==> config.mk <==
export PLATFORM = ihp-sg13g2
export DESIGN_NAME = frac_div_mash
export DESIGN_NICKNAME = d
export VERILOG_FILES = /design/src/rtl/frac_div_mash.sv
export SDC_FILE = /design/constraint.sdc
export NUM_CORES = 1
export LEC_CHECK = 0
export ABC_CLOCK_PERIOD_IN_PS = 10100
export BUFFER_PORTS_ARGS = -buffer_cell sg13g2_buf_4
export CORE_MARGIN = 25
export CORE_UTILIZATION = 35
export DETAILED_ROUTE_END_ITERATION = 16
export PLACE_DENSITY_LB_ADDON = 0.25
export SLEW_MARGIN = 20
export SYNTH_ARGS = -nofsm -noshare
export SYNTH_HDL_FRONTEND = slang
export SYNTH_SLANG_ARGS = --single-unit
==> constraint.sdc <==
create_clock -name in_clk -period 10.1 [get_ports in_clk]
set_input_delay 0.505 -clock in_clk [delete_from_list [all_inputs] [get_ports in_clk]]
set_output_delay 0.505 -clock in_clk [all_outputs]
set_load 0.01 [all_outputs]
==> src/rtl/frac_div_mash.sv <==
// Fractional-N clock divider: a MASH 1 / 1-1 / 1-1-1 sigma-delta modulator
// dithers the integer modulus so that the average output period is n_int + f_frac/2^FRAC_W.
module frac_div_mash #(
    parameter int INT_W   = 8,
    parameter int FRAC_W  = 16,
    parameter int MIN_DIV = 2
) (
    input  logic              in_clk,
    input  logic              rst,
    input  logic [INT_W-1:0]  n_int,
    input  logic [FRAC_W-1:0] f_frac,
    input  logic [1:0]        order,
    input  logic              dither_en,
    input  logic              cfg_valid,
    output logic              cfg_ready,
    output logic              out_clk,
    output logic              period_start,
    output logic [3:0]        mod_out,
    output logic              cfg_err
);
    localparam int NW = INT_W + 2;
    localparam logic [NW-1:0] MIN_N = NW'(MIN_DIV);

    typedef enum logic {IDLE, RUN} state_t;
    state_t state_q, state_d;

    logic [INT_W-1:0]  act_n, pend_n, src_n;
    logic [FRAC_W-1:0] act_f, pend_f, src_f;
    logic [1:0]        act_ord, pend_ord, src_ord;
    logic              act_dith, pend_dith, src_dith;
    logic              pending;

    logic [FRAC_W-1:0] acc1, acc2, acc3, a1, a2, a3, in1;
    logic              c2_d, c3_d, c3_dd, c2d_s, c3d_s, c3dd_s;
    logic [FRAC_W:0]   sum1, sum2, sum3;
    logic              c1, c2, c3;
    logic [15:0]       lfsr;
    logic [3:0]        y;
    logic [NW-1:0]     cnt, half, n_raw, n_eff, n_m1, cnt_m1;
    logic              accept, boundary, clamp;

    assign cfg_ready = !pending;
    assign accept    = cfg_valid && !pending;
    assign boundary  = (state_q == IDLE) ? accept : (cnt == '0);

    always_comb begin
        state_d = state_q;
        if (state_q == IDLE && accept)
            state_d = RUN;
    end

    // The period being started uses the incoming config in IDLE, the pending
    // one if it is due now, otherwise the active one. IDLE starts from zero state.
    always_comb begin
        src_n    = act_n;
        src_f    = act_f;
        src_ord  = act_ord;
        src_dith = act_dith;
        a1 = acc1;
        a2 = acc2;
        a3 = acc3;
        c2d_s  = c2_d;
        c3d_s  = c3_d;
        c3dd_s = c3_dd;
        if (state_q == IDLE) begin
            src_n    = n_int;
            src_f    = f_frac;
            src_ord  = order;
            src_dith = dither_en;
            a1 = '0;
            a2 = '0;
            a3 = '0;
            c2d_s  = 1'b0;
            c3d_s  = 1'b0;
            c3dd_s = 1'b0;
        end else if (pending) begin
            src_n    = pend_n;
            src_f    = pend_f;
            src_ord  = pend_ord;
            src_dith = pend_dith;
        end
    end

    always_comb begin
        in1  = src_f ^ {{(FRAC_W-1){1'b0}}, src_dith & lfsr[0]};
        sum1 = {1'b0, a1} + {1'b0, in1};
        sum2 = {1'b0, a2} + {1'b0, sum1[FRAC_W-1:0]};
        sum3 = {1'b0, a3} + {1'b0, sum2[FRAC_W-1:0]};
        c1 = sum1[FRAC_W];
        c2 = sum2[FRAC_W];
        c3 = sum3[FRAC_W];
        // Two's-complement arithmetic on 4 bits; y stays within -3..+4.
        case (src_ord)
            2'd0: y = 4'd0;
            2'd1: y = {3'b0, c1};
            2'd2: y = {3'b0, c1} + {3'b0, c2} - {3'b0, c2d_s};
            default: y = {3'b0, c1} + {3'b0, c2} - {3'b0, c2d_s}
                       + {3'b0, c3} - {2'b0, c3d_s, 1'b0} + {3'b0, c3dd_s};
        endcase
        n_raw  = {2'b00, src_n} + {{(NW-4){y[3]}}, y};
        clamp  = $signed(n_raw) < $signed(MIN_N);
        n_eff  = clamp ? MIN_N : n_raw;
        n_m1   = n_eff - NW'(1);
        cnt_m1 = cnt - NW'(1);
    end

    always_ff @(posedge in_clk or posedge rst) begin
        if (rst)
            state_q <= IDLE;
        else
            state_q <= state_d;
    end

    always_ff @(posedge in_clk or posedge rst) begin
        if (rst) begin
            act_n <= '0;  act_f <= '0;  act_ord <= '0;  act_dith <= 1'b0;
            pend_n <= '0; pend_f <= '0; pend_ord <= '0; pend_dith <= 1'b0;
            pending <= 1'b0;
        end else begin
            if (boundary && (state_q == IDLE || pending)) begin
                act_n    <= src_n;
                act_f    <= src_f;
                act_ord  <= src_ord;
                act_dith <= src_dith;
            end
            if (state_q == RUN && accept) begin
                pend_n    <= n_int;
                pend_f    <= f_frac;
                pend_ord  <= order;
                pend_dith <= dither_en;
                pending   <= 1'b1;
            end else if (state_q == RUN && boundary) begin
                pending <= 1'b0;
            end
        end
    end

    always_ff @(posedge in_clk or posedge rst) begin
        if (rst) begin
            acc1 <= '0; acc2 <= '0; acc3 <= '0;
            c2_d <= 1'b0; c3_d <= 1'b0; c3_dd <= 1'b0;
            lfsr <= 16'hACE1;
            cnt <= '0;
            half <= '0;
            out_clk <= 1'b0;
            period_start <= 1'b0;
            mod_out <= '0;
            cfg_err <= 1'b0;
        end else begin
            period_start <= 1'b0;
            if (boundary) begin
                acc1  <= sum1[FRAC_W-1:0];
                acc2  <= sum2[FRAC_W-1:0];
                acc3  <= sum3[FRAC_W-1:0];
                c2_d  <= c2;
                c3_d  <= c3;
                c3_dd <= c3d_s;
                lfsr  <= {lfsr[14:0], lfsr[15] ^ lfsr[13] ^ lfsr[12] ^ lfsr[10]};
                cnt   <= n_m1;
                half  <= n_eff >> 1;
                out_clk <= (n_m1 >= (n_eff >> 1));
                period_start <= 1'b1;
                mod_out <= y;
            end else if (state_q == RUN) begin
                cnt <= cnt_m1;
                out_clk <= (cnt_m1 >= half);
            end
            if (boundary && clamp)
                cfg_err <= 1'b1;
            else if (accept)
                cfg_err <= 1'b0;
        end
    end
endmodule

==> metrics.txt, run 1 <==
run status complete, but fails checks; violated checks max-fanout violations; number of DRC markers in iteration 0 approximately 690; Metal4 layer wire length in the routed design about 1400 µm; ANT nets after route 0; unrepaired setup endpoints after global routing false; tap cell count 0; Inserted Clock Buffers 49; worst min path class flip-flop to flip-flop; Worst path most repeated cell sg13g2_a221oi_1; Pint about 1300 µW; detailed-router iteration count before antenna repair 6; Die Y-Extent a little over 300 µm; relative area change from synthesis to final layout 3.75%; DRC violation count after routing 0; initial cell density of the core 0.354; vias 11,600; worst reg2reg endpoint cnt[7]; Yosys top cell area share 0.317; max-fanout violation count 1; number of antenna violations at the first check in global routing 0; clock latency reported for the late side of the worst-skew pair just under 0.4 ns; detailed-placement wirelength estimate 36,500 µm; hold depth 1; Area contributors post-synth sg13g2_dfrbpq_1, sg13g2_mux2_1, sg13g2_o21ai_1, sg13g2_nand2_1, sg13g2_a21oi_1; CP max-delay cell sg13g2_a221oi_1; count of buffers added by post-CTS timing repair for setup 0; Max-Cap Viols 0; maximum number of pins on one net before global-route repair 17; number of instances in the synthesized netlist 1,692; reg-to-reg startpoint pending; GRT Total Usage 0.0663; diodes inserted 0; Synth Register Bits 148; row count 67; Max Fanout on Critical Path 8; maximum VDD drop around 2 mV; dominant combinational cell family by area after synthesis simple AND/OR/NAND/NOR gates; headroom to the max-slew limit 0.790; endpoints failing hold 0; final cell count without fillers between 1,500 and 2,000; width of the chip ~300 µm; via count of the first global-routing pass 11,700; DIE AREA about 93,000 µm²; kind of capture point of the worst setup path flip-flop; highest attainable clock frequency roughly 0.16 GHz; Final nets 1,711; CP Class flip-flop to flip-flop; detailed-route vias per instance approximately 6.9; launching element type of the critical path flip-flop; share of total power consumed by net switching 0.197; routed length on Metal2 ~23,000 µm; Post-CTS Hold Fix Bufs 0; top routing layer used Metal5; leakage power around 2.7 µW; Combinational Power Share 0.093; total Metal3 wirelength after detailed routing 22,200 µm; post-synthesis mux area share 0.0818; required time at the endpoint of the critical path about 10 ns; largest area contributor in the synthesized netlist sg13g2_dfrbpq_1; H-tree depth reported by CTS 5; share of the cycle needed by the critical path after routing 0.614; placeable core region 64,600 µm²; arrival time worst endpoint 6.44 ns; share of the yosys chip area belonging to registers 0.317; Max Buffers Root-to-Sink 3; power per standard cell area 70.7 nW/µm²; boundary pin count 38; fraction of the mapped netlist area in simple logic gates 0.264; remaining global-route overflow 0; Worst Reg2Reg Path Length in Cells 29; number of sinks on the clock net approximately 150; setup total negative slack 0 ns; Buffers on Ports 37; portion of total power attributed to sequential cells 0.488; complex-gate fraction of the synthesized area 0.188; total standard cell area after synthesis roughly 23,000 µm²; Tmin final 6.20 ns; Yosys warning count 1; post-CTS resize count 0; routed wire length per instance 27.7 µm; origin of the worst min-delay path lfsr[7]; final weighted congestion of routability-driven global placement roughly 0.47; fraction of layout instances using a drive strength above 1 0.0615; most used flip-flop cell after synthesis sg13g2_dfrbpq_1; first-pass GRT wire length 74,600 µm; worst-case hold path end point lfsr[8]; net switching component of the power 330 µW; Synth Area per Inst approximately 14 µm²; slew at the pin closest to its max-slew limit ~0.53 ns; final count of pins violating max slew 0; total wire length after detailed routing about 47,000 µm; worst stage delay on the critical path about 0.41 ns; TritonCTS clock tree done; FF-to-FF setup slack roughly 3.9 ns; placed cell count roughly 1,600; Post-Route Skew 0.0109 ns; clock network fraction of total power 0.419; net count of the mapped netlist around 1,700; number of setup violations in the final report 0; number of distinct library cells after synthesis 37; clock slew at reported path FFs 0.03 ns; clk root buf sg13g2_buf_8; post-synthesis xor/xnor area fraction 0.0419
-- power by group through the flow --
stage / combinational, µW / sequential (µW) / clock [µW]
after floorplan: 136 / 820 / 0
after global placement: 154 / 824 / 0
after detailed placement: 155 / 824 / 0
after CTS: 156 / 818 / 708
after global routing: 175 / 819 / 739
final: 156 / 818 / 701
-- flip-flops by register name, indices dropped and copies added (netlist names), 2 cells and up --
| name | flops |
|---|---|
| half | 8 |
| act_f | 16 |
| cnt | 10 |
| acc1 | 16 |
| lfsr | 16 |
| pend_n | 8 |
| mod_out | 4 |
| acc3 | 16 |
| acc2 | 16 |
| pend_ord | 2 |
| act_n | 8 |
| pend_f | 16 |
| act_ord | 2 |
-- per-layer routing --
layer	vias up	GRT usage
Metal3	236	0.113
Metal5	-	0
Metal2	5431	0.155
Metal4	6	0.00105
Metal1	5928	-
-- through the flow --
| stage | hold slack (ns) | setup WS [ns] | area (µm²) | total power, µW | util |
|---|---|---|---|---|---|
| 5_1_grt | 0.266 | 3.25 | 23700 | 1730 | 0.367 |
| 3_5_place_dp | 0.258 | 3.85 | 22200 | 980 | 0.343 |
| 3_3_place_gp | 0.255 | 4.06 | 22200 | 978 | 0.343 |
| 4_1_cts | 0.262 | 3.82 | 23700 | 1680 | 0.367 |
| 6_report | 0.262 | 3.90 | 23700 | 1680 | 0.367 |
| 2_1_floorplan | 0.247 | 5.62 | 22900 | 956 | - |
-- Yosys cell counts, types with 42 or more instances --
library cell / count
sg13g2_nand2b_1: 46
sg13g2_inv_1: 56
sg13g2_o21ai_1: 167
sg13g2_nand2_1: 169
sg13g2_buf_1: 133
sg13g2_nor3_1: 53
sg13g2_a21o_1: 42
sg13g2_a21oi_1: 129
sg13g2_xnor2_1: 53
sg13g2_dfrbpq_1: 148
sg13g2_nor2_1: 136
sg13g2_nand3_1: 52
sg13g2_mux2_1: 103
sg13g2_and2_1: 48
-- cell usage in the layout, fill, tap and decap left out, types with 4 or more instances in the layout --
| cell | n |
|---|---|
| sg13g2_inv_1 | 68 |
| sg13g2_nor4_1 | 20 |
| sg13g2_a21oi_1 | 129 |
| sg13g2_nor2_1 | 136 |
| sg13g2_and2_1 | 48 |
| sg13g2_nand3b_1 | 17 |
| sg13g2_nor2b_1 | 21 |
| sg13g2_or2_1 | 20 |
| sg13g2_a221oi_1 | 41 |
| sg13g2_nand4_1 | 26 |
| sg13g2_buf_8 | 33 |
| sg13g2_a22oi_1 | 36 |
| sg13g2_or3_1 | 10 |
| sg13g2_xnor2_1 | 53 |
| sg13g2_and4_1 | 8 |
| sg13g2_buf_16 | 16 |
| sg13g2_or4_1 | 19 |
| sg13g2_nor2_2 | 4 |
| sg13g2_buf_4 | 37 |
| sg13g2_mux2_1 | 103 |
| sg13g2_a21oi_2 | 7 |
| sg13g2_dfrbpq_1 | 148 |
| sg13g2_and3_1 | 21 |
| sg13g2_xor2_1 | 13 |
| sg13g2_buf_1 | 121 |
| sg13g2_nand3_1 | 52 |
| sg13g2_nand2_1 | 169 |
| sg13g2_o21ai_1 | 167 |
| sg13g2_nand2b_1 | 46 |
| sg13g2_nor3_1 | 53 |
| sg13g2_a21o_1 | 42 |
-- cell families (layout without fill, tap and decap cells) --
logic type / count (synthesis) / count (layout)
DFF: 148 / 148
and+or+nand+nor: 676 / 676
buffers and inverters: 277 / 276
AOI/OAI and AO/OA: 422 / 422
xor gates and xnor gates: 66 / 66
muxes: 103 / 103
-- layout make-up --
type / instances / area (µm²)
Clock inverter: 12 / 65.3
Inverter: 57 / 312
Sequential cell: 148 / 7250
Fill cell: 4218 / 40800
Clock buffer: 49 / 1500
Multi-Input combinational cell: 1267 / 13200
Timing Repair Buffer: 158 / 1420
-- worst max-delay path: cells and delay by family, from the launching register on --
family / cells / cell delay, ns
compound gates: 16 / 3.14
buf+inv: 4 / 0.98
simple gates: 6 / 0.93
flops: 1 / 0.36
xor+xnor: 2 / 0.30
mux: 1 / 0.30
-- worst max-delay path by stage --
stage / from / slack (ns) / cells after the start / endpoint
4_1_cts: pending / 3.82 / 29 / cnt[7]
2_1_floorplan: pending / 5.62 / 37 / cnt[7]
3_5_place_dp: pending / 3.85 / 29 / cnt[7]
6_report: pending / 3.90 / 29 / cnt[7]
5_1_grt: pending / 3.25 / 29 / cnt[7]
3_3_place_gp: pending / 4.06 / 29 / cnt[7]
No activity file was read; power rests on OpenSTA's default activity.
==> run 2, diff against run 1 <==
--- a/config.mk
+++ b/config.mk
@@ -5,7 +5,7 @@
 export SDC_FILE = /design/constraint.sdc
 export NUM_CORES = 1
 export LEC_CHECK = 0
-export ABC_CLOCK_PERIOD_IN_PS = 10100
+export ABC_CLOCK_PERIOD_IN_PS = 5500
 export BUFFER_PORTS_ARGS = -buffer_cell sg13g2_buf_4
 export CORE_MARGIN = 25
 export CORE_UTILIZATION = 35
==> constraint.sdc (replaced) <==
create_clock -name in_clk -period 5.5 [get_ports in_clk]
set_input_delay 0.275 -clock in_clk [delete_from_list [all_inputs] [get_ports in_clk]]
set_output_delay 0.275 -clock in_clk [all_outputs]
set_load 0.01 [all_outputs]
==> metrics.txt, run 2 (synthesized netlist as in run 1, its figures left out) <==
number of DRC markers in iteration 0 644 (was 693); post-layout total power 3080 µW (was 1680 µW); tap cell count 0 (unchanged); Die Y-Extent 306 µm (unchanged); CP Class flip-flop to flip-flop (unchanged); slew at the pin closest to its max-slew limit 0.378 ns (was 0.527 ns); fraction of layout instances using a drive strength above 1 0.0694 (was 0.0615); Worst Hold Slack 0.0924 ns (was 0.262 ns); TritonCTS clock tree done (unchanged); diodes inserted 0 (unchanged); number of setup violations in the final report 0 (unchanged); final worst slack 0.340 ns (was 3.90 ns); first-pass GRT wire length 75,800 µm (was 74,600 µm); run status complete, but fails checks (unchanged); commonest cells after routing, fill and taps aside sg13g2_nand2_1, sg13g2_o21ai_1, sg13g2_dfrbpq_1 (unchanged); number of antenna violations at the first check in global routing 0 (unchanged); endpoints failing hold 0 (unchanged); boundary pin count 38 (unchanged); clock latency reported for the late side of the worst-skew pair 0.38 ns (was 0.39 ns); max-fanout violation count 1 (unchanged); number of sinks on the clock net 148 (unchanged); Post-Route Skew 0.00830 ns (was 0.0109 ns); final weighted congestion of routability-driven global placement 0.481 (was 0.473); kind of capture point of the worst setup path flip-flop (unchanged); Max Fanout on Critical Path 8 (unchanged); power per standard cell area 129 nW/µm² (was 70.7 nW/µm²); clock slew at reported path FFs 0.03 ns (about the same); via count of the first global-routing pass 11,800 (was 11,700); routed wire length per instance 27.9 µm (was 27.7 µm); maximum number of pins on one net before global-route repair 17 (unchanged); row count 67 (unchanged); Max-Cap Viols 0 (unchanged); Inserted Clock Buffers 49 (unchanged); worst stage delay on the critical path 0.28 ns (was 0.41 ns); width of the chip 306 µm (unchanged); violated checks max-fanout violations (unchanged); leakage power 2.64 µW (was 2.65 µW); Max Buffers Root-to-Sink 3 (unchanged); DIE AREA 93,400 µm² (unchanged); relative area change from synthesis to final layout 4.76% (was 3.75%); highest attainable clock frequency 0.194 GHz (was 0.161 GHz); GRT Total Usage 0.0673 (was 0.0663); placeable core region 64,600 µm² (unchanged); share of the cycle needed by the critical path after routing 0.938 (was 0.614); final count of pins violating max slew 0 (unchanged); CP max-delay cell sg13g2_dfrbpq_2 (was sg13g2_a221oi_1); H-tree depth reported by CTS 5 (unchanged); Buffers on Ports 37 (unchanged); clk root buf sg13g2_buf_8 (unchanged); worst min path class input pin to flip-flop (was flip-flop to flip-flop); initial cell density of the core 0.354 (unchanged); required time at the endpoint of the critical path 5.76 ns (was 10.34 ns); arrival time worst endpoint 5.42 ns (was 6.44 ns); remaining global-route overflow 0 (unchanged); total wire length after detailed routing 47,800 µm (was 46,900 µm); placement-stage worst setup slack 0.180 ns (was 3.85 ns); Largest delay share family, worst path compound AO/OA/AOI/OAI gates (unchanged); ANT nets after route 0 (unchanged); detailed-route vias per instance 6.87 (was 6.86); DRC violation count after routing 0 (unchanged); launching element type of the critical path flip-flop (unchanged); Final nets 1,735 (was 1,711); detailed-placement wirelength estimate 37,300 µm (was 36,500 µm); Buf/Inv on CP 6 (was 4); Tmin final 5.16 ns (was 6.20 ns); maximum VDD drop 2.75 mV (was 2.06 mV); core utilization of the finished layout 0.371 (was 0.367); detailed-router iteration count before antenna repair 5 (was 6); vias 11,800 (was 11,600); headroom to the max-slew limit 0.849 (was 0.790); most common library cell in the layout ignoring fill and taps sg13g2_nand2_1 (unchanged); FF-to-FF setup slack 0.34 ns (was 3.90 ns)
run 2: changes by cell type in the layout (fill, tap and decap cells not counted), sizes merged:
cell,before,now
buf,207,231
run 2: where the power goes:
group          switching [µW]  internal, µW
registers                26.5          1480
clock network             412           870
logic                     173           121
run 2: repair_timing:
action | 4_1_cts | 5_1_grt
setup endpoints to repair | 0 | 18
resized for setup | 0 | 8
hold buffers | 0 | 0
setup buffers | 0 | 14
run 2: cell type report:
class / count / area [µm²]
fillers: 4228 / 40600
clock inverters: 12 / 65.3
inverters: 57 / 314
flip-flops and latches: 148 / 7250
clock buffers: 49 / 1500
repair buffers: 182 / 1630
multi-input cells: 1267 / 13200
run 2: layer usage:
layer   vias up  global-route usage  routed length [µm]  part of all wire
Metal4        6            0.000913                1450             0.030
Metal5        -                   0                  62            0.0013
Metal1     5965                   -                   -                 -
Metal3      244               0.112               22100              0.46
Metal2     5563               0.160               24200              0.51
run 2: final timing paths:
check                                start          to  cells after the start
worst max-delay path               pending      cnt[4]                     31
worst min-delay path            f_frac[11]  pend_f[11]                      2
worst max register to register     pending      cnt[4]                     31
worst min register to register    lfsr[11]    lfsr[12]                      1
max in group asynchronous              rst    act_f[5]                      7
min in group asynchronous              rst     half[4]                      2
run 2: per-stage QoR:
stage                     std cells  instance area, µm²  TNS, ns
after CTS                      1701               23800        0
after detailed placement       1640               22200        0
after global routing           1715               24000   -0.123
after floorplan                1692               22900        0
final                          1715               24000        0
after global placement         1640               22200        0
==> run 3, diff against run 2 <==
--- a/config.mk
+++ b/config.mk
@@ -8,7 +8,7 @@
 export ABC_CLOCK_PERIOD_IN_PS = 5500
 export BUFFER_PORTS_ARGS = -buffer_cell sg13g2_buf_4
 export CORE_MARGIN = 25
-export CORE_UTILIZATION = 35
+export CORE_UTILIZATION = 45
 export DETAILED_ROUTE_END_ITERATION = 16
 export PLACE_DENSITY_LB_ADDON = 0.25
 export SLEW_MARGIN = 20
==> metrics.txt, run 3 (synthesized netlist as in run 1, its figures left out) <==
core utilization of the finished layout 0.479 (was 0.371); violated checks max-fanout violations (unchanged); leakage power 1.75 µW (was 2.64 µW); highest attainable clock frequency 0.192 GHz (was 0.194 GHz); maximum number of pins on one net before global-route repair 17 (unchanged); most common library cell in the layout ignoring fill and taps sg13g2_nand2_1 (unchanged); Max Buffers Root-to-Sink 3 (unchanged); share of the cycle needed by the critical path after routing 0.946 (was 0.938); arrival time worst endpoint 5.44 ns (was 5.42 ns); relative area change from synthesis to final layout 4.87% (was 4.76%); tap cell count 0 (unchanged); clock latency reported for the late side of the worst-skew pair 0.37 ns (was 0.38 ns); worst stage delay on the critical path 0.33 ns (was 0.28 ns); net switching component of the power 599 µW (was 612 µW); Worst Hold Slack 0.0973 ns (was 0.0924 ns); row count 59 (was 67); commonest cells after routing, fill and taps aside sg13g2_nand2_1, sg13g2_o21ai_1, sg13g2_dfrbpq_1 (unchanged); clock network fraction of total power 0.414 (was 0.416); run status complete, but fails checks (unchanged); slew at the pin closest to its max-slew limit 0.524 ns (was 0.378 ns); via count of the first global-routing pass 11,700 (was 11,800); CP Class flip-flop to flip-flop (unchanged); ANT nets after route 0 (unchanged); first-pass GRT wire length 73,700 µm (was 75,800 µm); detailed-route vias per instance 6.95 (was 6.87); placeable core region 50,100 µm² (was 64,600 µm²); Pint 2470 µW (about the same); initial cell density of the core 0.456 (was 0.354); boundary pin count 38 (unchanged); power per standard cell area 128 nW/µm² (was 129 nW/µm²); kind of capture point of the worst setup path flip-flop (unchanged); remaining global-route overflow 0 (unchanged); Max-Cap Viols 0 (unchanged); launching element type of the critical path flip-flop (unchanged); Worst path most repeated cell sg13g2_o21ai_1; fillers 3,009 (was 4,228); final worst slack 0.297 ns (was 0.340 ns); Final nets 1,738 (was 1,735); routed wire length per instance 26.8 µm (was 27.9 µm); CP max-delay cell sg13g2_or4_1 (was sg13g2_dfrbpq_2); detailed-router iteration count before antenna repair 5 (unchanged); Post-Route Skew 0.00721 ns (was 0.00830 ns); maximum VDD drop 3.39 mV (was 2.75 mV); vias 11,900 (was 11,800); DRC violation count after routing 0 (unchanged); number of setup violations in the final report 0 (unchanged); number of antenna violations at the first check in global routing 0 (unchanged); final count of pins violating max slew 0 (unchanged); GRT Total Usage 0.0789 (was 0.0673); detailed-placement wirelength estimate 35,800 µm (was 37,300 µm); routed length on Metal2 23,300 µm (was 24,200 µm); clock slew at reported path FFs 0.03 ns (about the same); DIE AREA 75,800 µm² (was 93,400 µm²); worst min path class input pin to flip-flop (unchanged); total wire length after detailed routing 46,100 µm (was 47,800 µm); post-layout total power 3070 µW (was 3080 µW); H-tree depth reported by CTS 5 (unchanged); Inserted Clock Buffers 49 (unchanged); register area 7250 µm² (unchanged); Max Fanout on Critical Path 8 (unchanged); combined area of the multi-input logic cells 13,200 µm² (about the same); total Metal3 wirelength after detailed routing 20,900 µm (was 22,100 µm); Metal4 layer wire length in the routed design 1860 µm (was 1450 µm); clk root buf sg13g2_buf_8 (unchanged); Tmin final 5.20 ns (was 5.16 ns); portion of total power attributed to sequential cells 0.490 (was 0.488); number of sinks on the clock net 148 (unchanged); Die Y-Extent 275 µm (was 306 µm); share of total power consumed by net switching 0.195 (was 0.198); post-place instance area 22,200 µm² (about the same); endpoints failing hold 0 (unchanged); Post-Layout Inst Area 24,000 µm² (about the same); width of the chip 275 µm (was 306 µm); placement-stage worst setup slack 0.159 ns (was 0.180 ns); TritonCTS clock tree done (unchanged); final weighted congestion of routability-driven global placement 0.477 (was 0.481); diodes inserted 0 (unchanged); Buffers on Ports 37 (unchanged); Combinational Power Share 0.096 (about the same); headroom to the max-slew limit 0.791 (was 0.849); fraction of layout instances using a drive strength above 1 0.0675 (was 0.0694); required time at the endpoint of the critical path 5.73 ns (was 5.76 ns); max-fanout violation count 1 (unchanged); number of DRC markers in iteration 0 781 (was 644)
## run 3: cell types whose count changed in the layout (fill, tap and decap cells not counted), sizes merged
cell | previous run | this run
buf | 231 | 234
## run 3: layer usage
layer   track usage  vias to the layer above  part of all wire
Metal5            0                        -           0.00063
Metal4     0.000787                        2             0.040
Metal3        0.129                      325              0.45
Metal2        0.193                     5615              0.51
Metal1            -                     5990                 -
## run 3: power groups by stage
stage          combinational (µW)  clock, µW  sequential [µW]
2_1_floorplan                 250          0             1510
3_3_place_gp                  283          0             1510
3_5_place_dp                  286          0             1520
4_1_cts                       288       1280             1500
5_1_grt                       328       1340             1510
6_report                      294       1270             1500
## run 3: layout make-up
| class | count | area share |
|---|---|---|
| flip-flops and latches | 148 | 0.302 |
| repair buffers | 185 | 0.0690 |
| clock buffers | 49 | 0.0627 |
| multi-input cells | 1267 | 0.550 |
| clock inverters | 12 | 0.00272 |
| inverters | 57 | 0.0130 |
## run 3: critical path: cells and delay by family (launching register included)
| family | cells | cell delay [ns] |
|---|---|---|
| AO/OA/AOI/OAI | 17 | 2.64 |
| buffers and inverters | 4 | 0.67 |
| flip-flops | 1 | 0.27 |
| multiplexers | 1 | 0.21 |
| AND/OR/NAND/NOR | 7 | 1.25 |
## run 3: final timing paths
check                         start   endpoint  slack [ns]  cells past startpoint
max                         state_q     cnt[7]        0.30                     29
min                        n_int[3]  pend_n[3]         0.1                      2
max reg2reg                 state_q     cnt[7]        0.30                     29
min reg2reg                lfsr[11]   lfsr[12]        0.26                      1
max in group asynchronous       rst   acc3[10]        4.20                      6
min in group asynchronous       rst    half[5]        0.24                      2
## run 3: what timing repair did
action                     4_1_cts  5_1_grt
setup buffers                    0       21
setup endpoints to repair        0       18
gates resized for setup          0        5
hold buffers                     0        0
## run 3: per-stage QoR
step	setup TNS [ns]	std cells
floorplan	0	1692
global placement	0	1636
detailed placement	0	1636
CTS	0	1697
global route	-0.0566	1718
finish	0	1718
